==> src/rtl/seg7_pkg.sv <==
// Shared 7-segment definitions: bit order, active-low glyph constants and
// the reader FSM state type.
package seg7_pkg;

  // Bit positions within a {a,b,c,d,e,f,g} segment word.
  localparam int SEG_A = 6;
  localparam int SEG_B = 5;
  localparam int SEG_C = 4;
  localparam int SEG_D = 3;
  localparam int SEG_E = 2;
  localparam int SEG_F = 1;
  localparam int SEG_G = 0;

  // Active-low glyphs: 0 = lit.
  localparam logic [6:0] SEG_0     = 7'h01;
  localparam logic [6:0] SEG_1     = 7'h4F;
  localparam logic [6:0] SEG_2     = 7'h12;
  localparam logic [6:0] SEG_3     = 7'h06;
  localparam logic [6:0] SEG_4     = 7'h4C;
  localparam logic [6:0] SEG_5     = 7'h24;
  localparam logic [6:0] SEG_6     = 7'h20;
  localparam logic [6:0] SEG_7     = 7'h0F;
  localparam logic [6:0] SEG_8     = 7'h00;
  localparam logic [6:0] SEG_9     = 7'h04;
  localparam logic [6:0] SEG_A_HEX = 7'h08;
  localparam logic [6:0] SEG_B_HEX = 7'h60;
  localparam logic [6:0] SEG_C_HEX = 7'h31;
  localparam logic [6:0] SEG_D_HEX = 7'h42;
  localparam logic [6:0] SEG_E_HEX = 7'h30;
  localparam logic [6:0] SEG_F_HEX = 7'h38;
  localparam logic [6:0] SEG_BLANK = 7'h7F;

  typedef enum logic [1:0] {
    ST_IDLE,
    ST_COLLECT,
    ST_PUBLISH
  } state_t;

endpackage

==> src/rtl/seg7_to_hex.sv <==
// Combinational inverse of the hex-to-segment decoder: active-low segment
// word to hex code, with blank and unrecognised-pattern flags.
module seg7_to_hex
  import seg7_pkg::*;
(
  input  logic [6:0] seg,
  output logic [3:0] code,
  output logic       blank,
  output logic       err
);

  // NOTE: every output gets a default first so no path through the case
  // leaves a value unassigned, which would infer a latch.
  always_comb begin
    code  = 4'h0;
    blank = 1'b0;
    err   = 1'b0;
    case (seg)
      SEG_0:     code = 4'h0;
      SEG_1:     code = 4'h1;
      SEG_2:     code = 4'h2;
      SEG_3:     code = 4'h3;
      SEG_4:     code = 4'h4;
      SEG_5:     code = 4'h5;
      SEG_6:     code = 4'h6;
      SEG_7:     code = 4'h7;
      SEG_8:     code = 4'h8;
      SEG_9:     code = 4'h9;
      SEG_A_HEX: code = 4'hA;
      SEG_B_HEX: code = 4'hB;
      SEG_C_HEX: code = 4'hC;
      SEG_D_HEX: code = 4'hD;
      SEG_E_HEX: code = 4'hE;
      SEG_F_HEX: code = 4'hF;
      SEG_BLANK: blank = 1'b1;
      default:   err = 1'b1;
    endcase
  end

endmodule

==> src/rtl/seg7_scan_reader.sv <==
// Observes a multiplexed 7-segment bus, debounces each digit dwell and
// publishes a complete decoded frame atomically.
module seg7_scan_reader
  import seg7_pkg::*;
#(
  parameter int NDIG   = 4,
  parameter int STABLE = 3
) (
  input  logic              clk,
  input  logic              rst,
  input  logic [6:0]        seg_in,
  input  logic [NDIG-1:0]   dig_sel,
  output logic [4*NDIG-1:0] hex_out,
  output logic [NDIG-1:0]   blank_mask,
  output logic [NDIG-1:0]   err_mask,
  output logic              frame_valid,
  output logic              busy
);

  localparam logic [3:0] STABLE_C = 4'(STABLE);

  state_t              state;
  logic [NDIG-1:0]     sel_q, sel_p;
  logic [6:0]          seg_q, seg_p;
  logic [3:0]          cnt, cnt_nxt;
  logic                same, sel_onehot, cap_now;
  logic [3:0]          dec_code;
  logic                dec_blank, dec_err;

  logic [4*NDIG-1:0]   sh_hex;
  logic [NDIG-1:0]     sh_blank, sh_err, captured;

  // Capture that qualified during PUBLISH, applied on the following IDLE cycle.
  logic                pend_v, pend_blank, pend_err;
  logic [NDIG-1:0]     pend_sel;
  logic [3:0]          pend_code;

  logic                cap_v, cap_blank, cap_err;
  logic [NDIG-1:0]     cap_sel;
  logic [3:0]          cap_code;

  seg7_to_hex u_dec (
    .seg   (seg_q),
    .code  (dec_code),
    .blank (dec_blank),
    .err   (dec_err)
  );

  assign same       = (sel_q == sel_p) && (seg_q == seg_p);
  assign sel_onehot = (sel_q != '0) && ((sel_q & (sel_q - NDIG'(1))) == '0);

  // Capture fires only on the cycle the count first lands on STABLE, so a
  // long dwell yields exactly one capture.
  always_comb begin
    cnt_nxt = '0;
    cap_now = 1'b0;
    if (sel_onehot) begin
      if (same) cnt_nxt = (cnt == STABLE_C) ? cnt : cnt + 4'd1;
      else      cnt_nxt = 4'd1;
      cap_now = (cnt_nxt == STABLE_C) && !(same && (cnt == STABLE_C));
    end
  end

  assign cap_v     = pend_v | cap_now;
  assign cap_sel   = pend_v ? pend_sel   : sel_q;
  assign cap_code  = pend_v ? pend_code  : dec_code;
  assign cap_blank = pend_v ? pend_blank : dec_blank;
  assign cap_err   = pend_v ? pend_err   : dec_err;

  assign busy = (state != ST_IDLE);

  // NOTE: sequential state uses non-blocking assignments only, so every
  // register samples pre-edge values regardless of statement order.
  // NOTE: the shadow frame is small and held in flops, so it is reset along
  // with the control state; a partial frame must never survive rst.
  always_ff @(posedge clk or posedge rst) begin
    if (rst) begin
      state       <= ST_IDLE;
      sel_q       <= '0;
      seg_q       <= '0;
      sel_p       <= '0;
      seg_p       <= '0;
      cnt         <= '0;
      sh_hex      <= '0;
      sh_blank    <= '0;
      sh_err      <= '0;
      captured    <= '0;
      pend_v      <= 1'b0;
      pend_sel    <= '0;
      pend_code   <= '0;
      pend_blank  <= 1'b0;
      pend_err    <= 1'b0;
      hex_out     <= '0;
      blank_mask  <= '0;
      err_mask    <= '0;
      frame_valid <= 1'b0;
    end else begin
      sel_q       <= dig_sel;
      seg_q       <= seg_in;
      sel_p       <= sel_q;
      seg_p       <= seg_q;
      cnt         <= cnt_nxt;
      frame_valid <= 1'b0;

      if (cap_v && (state != ST_PUBLISH)) begin
        for (int k = 0; k < NDIG; k++) begin
          if (cap_sel[k]) begin
            sh_hex[4*k +: 4] <= cap_code;
            sh_blank[k]      <= cap_blank;
            sh_err[k]        <= cap_err;
            captured[k]      <= 1'b1;
          end
        end
      end

      case (state)
        ST_IDLE: begin
          pend_v <= 1'b0;
          if (cap_v) state <= ST_COLLECT;
        end
        ST_COLLECT: begin
          if (captured == '1) state <= ST_PUBLISH;
        end
        ST_PUBLISH: begin
          hex_out     <= sh_hex;
          blank_mask  <= sh_blank;
          err_mask    <= sh_err;
          frame_valid <= 1'b1;
          captured    <= '0;
          state       <= ST_IDLE;
          if (cap_now) begin
            pend_v     <= 1'b1;
            pend_sel   <= sel_q;
            pend_code  <= dec_code;
            pend_blank <= dec_blank;
            pend_err   <= dec_err;
          end
        end
        default: state <= ST_IDLE;
      endcase
    end
  end

endmodule

==> config.mk <==
export PLATFORM = ihp-sg13g2
export DESIGN_NAME = seg7_scan_reader
export DESIGN_NICKNAME = d
export VERILOG_FILES = /design/src/rtl/seg7_pkg.sv /design/src/rtl/seg7_to_hex.sv /design/src/rtl/seg7_scan_reader.sv
export SDC_FILE = /design/constraint.sdc
export NUM_CORES = 1
export LEC_CHECK = 0
export CORE_MARGIN = 35
export CORE_UTILIZATION = 50
export DETAILED_ROUTE_END_ITERATION = 8
export DONT_BUFFER_PORTS = 1
export HOLD_SLACK_MARGIN = 0.1
export PLACE_DENSITY = 0.69
export SLEW_MARGIN = 40
export SYNTH_ARGS = -nofsm -noshare
export SYNTH_HDL_FRONTEND = slang
export SYNTH_SLANG_ARGS = --single-unit
==> constraint.sdc <==
create_clock -name clk -period 2.1 [get_ports clk]
set_clock_uncertainty 0.1 [all_clocks]
set_input_delay 0.315 -clock clk [delete_from_list [all_inputs] [get_ports clk]]
set_output_delay 0.315 -clock clk [all_outputs]
set_load 0.005 [all_outputs]
==> run metrics, run 1 <==
dpl cell area 0.00749 mm²; Clock Path Buffers 2; synth warn 1; worst-margin pin slew 0.363 ns; DP Cell Count 369; gr ovfl total 0; area leader, netlist dfrbpq_1; status finished, violations left; initial antenna violation count 0; switching fraction of total power 0.142; vias in the first global route around 2800; H-tree Lvls 4; GR Util All Layers 0.0455; Synth-to-Final Area Change 9.12%; Resized Gates After CTS 0; Hold Crit Class reg2reg; IO Pins 39; failing checks fanout limit; design area 0.00808 mm²; drt first-iter violations 140; Post-Route WL 11900 µm; GR Util Metal4 0.000714; PortBufs 0; Hold Startpoint seg_q[5]; reg2reg start sel_q[3]; share of power burned in registers 0.683; Pleak 437 nW; Pwr Total between 3 and 4 mW; Via density 6.52; Switch Pwr 0.496 mW; Final Slew Violations 0; CTS tree done; f_max 548 MHz; PwrDens 433 mW/mm²; largest net degree at the start of global routing 17; fin crit share 0.869; worst slack, placed 0.305 ns; RSZ-0062 raised after global routing false; tap cells 0; Final #Nets 412; Final setup viols 0; crit path launch type register; Seq/Total Area, Yosys 0.609; Clk pwr share 0.285; Cell Count, Final, Fillers Out 401; share of layout cells above drive strength 1 0.0873; Final Hold Fails 0; setup_tns 0 ns; diode count 0; antenna viol nets, final 0; Synth Register Bits 92; total number of vias 2613; Starting Density 0.520; synth unique cells 35; maximum vdd ir drop 0.00480 V; die height 192 µm; Reg clk slew, reported paths 0.04 ns; syn_nets 359; Filler Cell Count 711; number of remaining DRC errors 0; Max stage delay on crit path 0.26 ns; max-fanout violation count 1; drt wl/cell 29.7 µm; first-pass GRT wire length 18900 µm; Cell Area, Synth 0.00740 mm²; Tmin final 1.82 ns; total CTS buffers 17; Relative slew margins 0.855; CP Max Fanout 8; CP Capture Type register; routing usage on Metal3 0.0746; internal power 3.00 mW; Die ar. 0.0367 mm²; CP arrival 1.94 ns; synth top area cells dfrbpq_1 61%, mux2_1 11%, o21ai_1 2.7%, nand2_1 2.6%, xnor2_1 2.2%; worst-path cell chain xnor2_1, nand4_1, nor4_2, a21oi_2, buf_1, buf_1, nor2_2, mux2_2; Cells after Synth approximately 350; Comb power frac 0.032; Rows 31; slowest CP cell dfrbpq_1; core area 0.0142 mm²; critical path type reg2reg; Avg Cell Area, Syn roughly 21 µm²; global route hottest layer Metal2; post-synth top area share 0.609; max-cap violations 0; total iterations of the first detailed-routing run 4; WP data required approximately 2.2 ns; Root Driver buf_4; Sink Count 92; CP most frequent cell buf_1; Worst Slack Setup Final 0.276 ns; crit path from sel_q[3]; die width ~190 µm; Metal2 GRT Util 0.111; GP Congestion about 0.5; post-DP HPWL 9200 µm; Skew-Pair Late Insertion Delay between 0.3 and 0.4 ns
[registers in the layout, indices dropped and copies added (netlist names), 2 cells and up]
register and cells:
pend_sel 4, hex_out 16, sh_hex 16, sh_err 4
sel_p 4, cnt 4, seg_q 7, captured 4
sel_q 4, seg_p 7, err_mask 4, pend_code 4
blank_mask 4, sh_blank 4, state 2
[synth_stat cells, drive strengths merged]
library cell / number
nor2b: 11
a21oi: 12
inv: 16
and3: 1
and4: 1
buf: 15
a21o: 2
dfrbpq: 92
mux2: 52
or3: 3
and2: 6
nor4: 4
or4: 2
o21ai: 22
nor2: 23
nand2: 27
nand4: 7
nand2b: 7
nor3: 9
a22oi: 8
or2: 8
xor2: 2
xnor2: 11
nand3: 3
a221oi: 2
[cell type report]
type,instances,area [µm²],share of cell area
Clock buffer,17,392,0.0485
Inverter,16,90.7,0.0112
Clock inverter,4,21.8,0.00269
Timing Repair Buffer,49,455,0.0564
Multi-Input combinational cell,223,2610,0.323
Sequential cell,92,4510,0.558
[cell usage in the layout (no fill, tap or decap), types with 7 or more instances in the layout]
| cell type | Yosys | layout |
|---|---|---|
| nor3_1 | 9 | 9 |
| nand4_1 | 7 | 7 |
| mux2_2 | 7 | 7 |
| mux2_1 | 45 | 45 |
| dfrbpq_1 | 92 | 92 |
| nand2b_1 | 7 | 7 |
| a21oi_1 | 11 | 11 |
| xnor2_1 | 11 | 11 |
| nand2_1 | 27 | 27 |
| buf_8 | 4 | 16 |
| a22oi_1 | 8 | 8 |
| nor2b_1 | 11 | 11 |
| o21ai_1 | 22 | 22 |
| inv_1 | 15 | 18 |
| buf_1 | 5 | 38 |
| dlygate4sd3_1 | 0 | 11 |
| nor2_1 | 21 | 21 |
[logic make-up (layout without fill, tap and decap cells)]
group                     Yosys count  in the layout  synth area share
DFF                                92             92             0.609
AOI/OAI and AO/OA                  46             46            0.0615
buffers and inverters              31             86            0.0385
xor gates and xnor gates           13             13            0.0255
muxes                              52             52             0.129
and+or+nand+nor                   112            112             0.137
[layer usage]
| layer | routed length [µm] | up-vias |
|---|---|---|
| Metal1 | - | 1370 |
| Metal2 | 6230 | 1201 |
| Metal3 | 5400 | 42 |
| Metal4 | 260 | 0 |
| Metal5 | 0 | - |
[final timing paths]
path,endpoint,slack (ns),cells after the start
max,sh_hex[11],0.28,8
min,seg_p[5],0.15,0
max reg2reg,sh_hex[11],0.28,8
min reg2reg,seg_p[5],0.15,0
max in group asynchronous,seg_q[4],1.31,3
min in group asynchronous,sh_hex[10],0.21,2
[stage by stage]
step	hold slack, ns	util
floorplan	0.112	-
global placement	0.134	0.526
detailed placement	0.142	0.526
CTS	0.152	0.568
global route	0.162	0.568
finish	0.151	0.568
[timing repair]
item                                   in CTS  in global routing
hold buffers                               11                  0
endpoints found under the hold margin      11                  0
setup buffers                               0                  0
[power groups by stage]
| stage | Clock [mW] | Combinational [mW] | Sequential [mW] |
|---|---|---|---|
| 2_1_floorplan | 0 | 0.0768 | 2.41 |
| 3_3_place_gp | 0 | 0.0967 | 2.41 |
| 3_5_place_dp | 0 | 0.0980 | 2.41 |
| 4_1_cts | 1.02 | 0.112 | 2.39 |
| 5_1_grt | 1.08 | 0.122 | 2.39 |
| 6_report | 0.997 | 0.111 | 2.39 |
[worst max-delay path: cells and delay by family, from the launching register on]
family / cells / cell delay, ns
AOI/OAI and AO/OA: 1 / 0.17
xor gates and xnor gates: 1 / 0.14
buffers and inverters: 2 / 0.28
DFF: 1 / 0.26
muxes: 1 / 0.21
and+or+nand+nor: 3 / 0.54
No activity file was read; power rests on OpenSTA's default activity.
==> inputs of run 2 (changes only) <==
--- a/config.mk
+++ b/config.mk
@@ -6,12 +6,11 @@
 export NUM_CORES = 1
 export LEC_CHECK = 0
 export CORE_MARGIN = 35
-export CORE_UTILIZATION = 50
+export CORE_UTILIZATION = 40
 export DETAILED_ROUTE_END_ITERATION = 8
 export DONT_BUFFER_PORTS = 1
 export HOLD_SLACK_MARGIN = 0.1
-export PLACE_DENSITY = 0.69
-export SLEW_MARGIN = 40
+export PLACE_DENSITY = 0.57
 export SYNTH_ARGS = -nofsm -noshare
 export SYNTH_HDL_FRONTEND = slang
 export SYNTH_SLANG_ARGS = --single-unit
==> run 2 against run 1 <==
Compared with the run above:
- sequential share of layout area shrank 0.075 points
- sequential power is essentially flat
- global-route usage shrank 0.72 points
- the flow still finishes with violations (fanout limit)
- largest power group unchanged
- wire length shrank 2.3%
- critical path depth shrank 2
- cell count is the same
- first-iteration DRC count shrank 54%
- count of clock-buffer cells in the layout is the same
- flip-flop and latch count is the same
- setup slack gained 0.13 ns
==> run metrics, run 2 (synthesis results as in run 1) <==
PortBufs 0; Final setup viols 0; commonest non-fill, non-tap cell in the layout dfrbpq_1; CP arrival 1.81 ns; R2R depth 6; Detail Route Metal3 WL around 5700 µm; number of remaining DRC errors 0; Clk pwr share 0.288; postcts setup bufs 0; die height 206 µm; f_max 590 MHz; max-cap violations 0; gr ovfl total 0; total iterations of the first detailed-routing run 4; initial antenna violation count 0; worst hold endpoint seg_p[1]; switching fraction of total power 0.144; Pleak 665 nW; antenna viol nets, final 0; Skew-Pair Late Insertion Delay 0.33 ns; Starting Density 0.412; total CTS buffers 17; reg2reg end sh_hex[1]; total number of vias between 2000 and 3000; vias in the first global route 2805; share of layout cells above drive strength 1 0.0898; Metal2 WL between 5000 and 6000 µm; GP Congestion 0.495; drt first-iter violations 64; Final Hold Fails 0; diode count 0; design area 0.00809 mm²; top flop regs hex_out x16, sh_hex x16; CP Max Fanout 7; Die ar. 0.0425 mm²; Switch Pwr 0.507 mW; share of power burned in registers 0.681; Via density approximately 6.5; Reg2Reg Setup Slack 0.41 ns; IO Pins 39; Clock Path Buffers 2; maximum vdd ir drop 0.00498 V; status finished, violations left; largest net degree at the start of global routing 17; WP data required 2.21 ns; Sink Count 92; Final #Nets 412; H-tree Lvls 4; Reg clk slew, reported paths 0.03 ns; fin crit share 0.807; Metal4 WL 81 µm; failing checks fanout limit; CTS tree done; crit path launch type register; drt wl/cell between 20 and 30 µm; PwrDens 434 mW/mm²; setup_tns 0 ns; core area 0.0180 mm²; GR Util All Layers 0.0383; Final Slew Violations 0; first-pass GRT wire length between 15000 and 20000 µm; critical path type reg2reg; Post-Route WL 11600 µm; Hold Startpoint seg_q[1]; tap cells 0; Pwr Total 3.51 mW; post-DP HPWL ~9000 µm; internal power 3.00 mW; commonest non-fill, non-tap cells in the layout 92 x dfrbpq_1, 45 x mux2_1, 36 x buf_1; worst-margin pin slew 0.319 ns; Hold Crit Depth 0; Rows 35; CP Capture Type register; Hold Crit Class reg2reg; Relative slew margins 0.873; Root Driver buf_4; Tmin final 1.69 ns; dpl cell area between 0.007 and 0.008 mm²; Comb power frac 0.031; die width 206 µm; reg2reg start seg_q[2]; RSZ-0062 raised after global routing false; Synth-to-Final Area Change 9.26%; max-fanout violation count 1
run 2: changes by cell type in the layout (fill, tap and decap cells not counted):
cell,before,now
buf_2,0,1
dlygate4sd3_1,11,12
buf_1,38,36
run 2: metal layers:
layer   part of all wire  global-route usage
Metal5                 0                   0
Metal4            0.0070                   0
Metal3              0.49              0.0688
Metal2              0.51              0.0860
run 2: what timing repair did:
action / 4_1_cts / 5_1_grt
resized for setup: 0 / 0
hold buffers: 12 / 0
endpoints found under the hold margin: 14 / 0
run 2: worst max-delay path, stage by stage (launching register included):
cell,delay [ns]
dfrbpq_1,0.24
buf_1,0.18
xor2_1,0.14
nor4_2,0.23
a21oi_2,0.20
nor2_1,0.26
mux2_1,0.22
run 2: area by class of cell:
class	instances	area, µm²
clock inverters	4	21.8
repair buffers	49	466
inverters	16	90.7
flip-flops and latches	92	4510
fillers	1027	9880
clock buffers	17	392
multi-input cells	223	2610
run 2: worst max path at each step:
stage	startpoint	endpoint	slack, ns	cells after the start
3_3_place_gp	sel_q[0]	sh_blank[1]	0.41	6
3_5_place_dp	seg_q[6]	sh_hex[1]	0.39	6
5_1_grt	seg_q[6]	sh_blank[1]	0.22	6
6_report	seg_q[2]	sh_hex[1]	0.41	6
2_1_floorplan	seg_q[5]	sh_blank[2]	0.64	8
4_1_cts	seg_q[6]	sh_hex[1]	0.37	6
run 2: power groups by stage:
| stage | Sequential (mW) | Clock, mW | Combinational, mW |
|---|---|---|---|
| floorplan | 2.41 | 0 | 0.0768 |
| global placement | 2.41 | 0 | 0.0969 |
| detailed placement | 2.41 | 0 | 0.0976 |
| CTS | 2.39 | 1.04 | 0.111 |
| global route | 2.39 | 1.10 | 0.122 |
| finish | 2.39 | 1.01 | 0.110 |
run 2: per-stage QoR:
stage,cells,worst slack (ns),hold WS [ns],utilization
4_1_cts,401,0.369,0.154,0.450
3_3_place_gp,368,0.411,0.140,0.416
2_1_floorplan,346,0.643,0.112,-
5_1_grt,401,0.223,0.167,0.450
3_5_place_dp,368,0.394,0.140,0.416
6_report,401,0.405,0.149,0.450
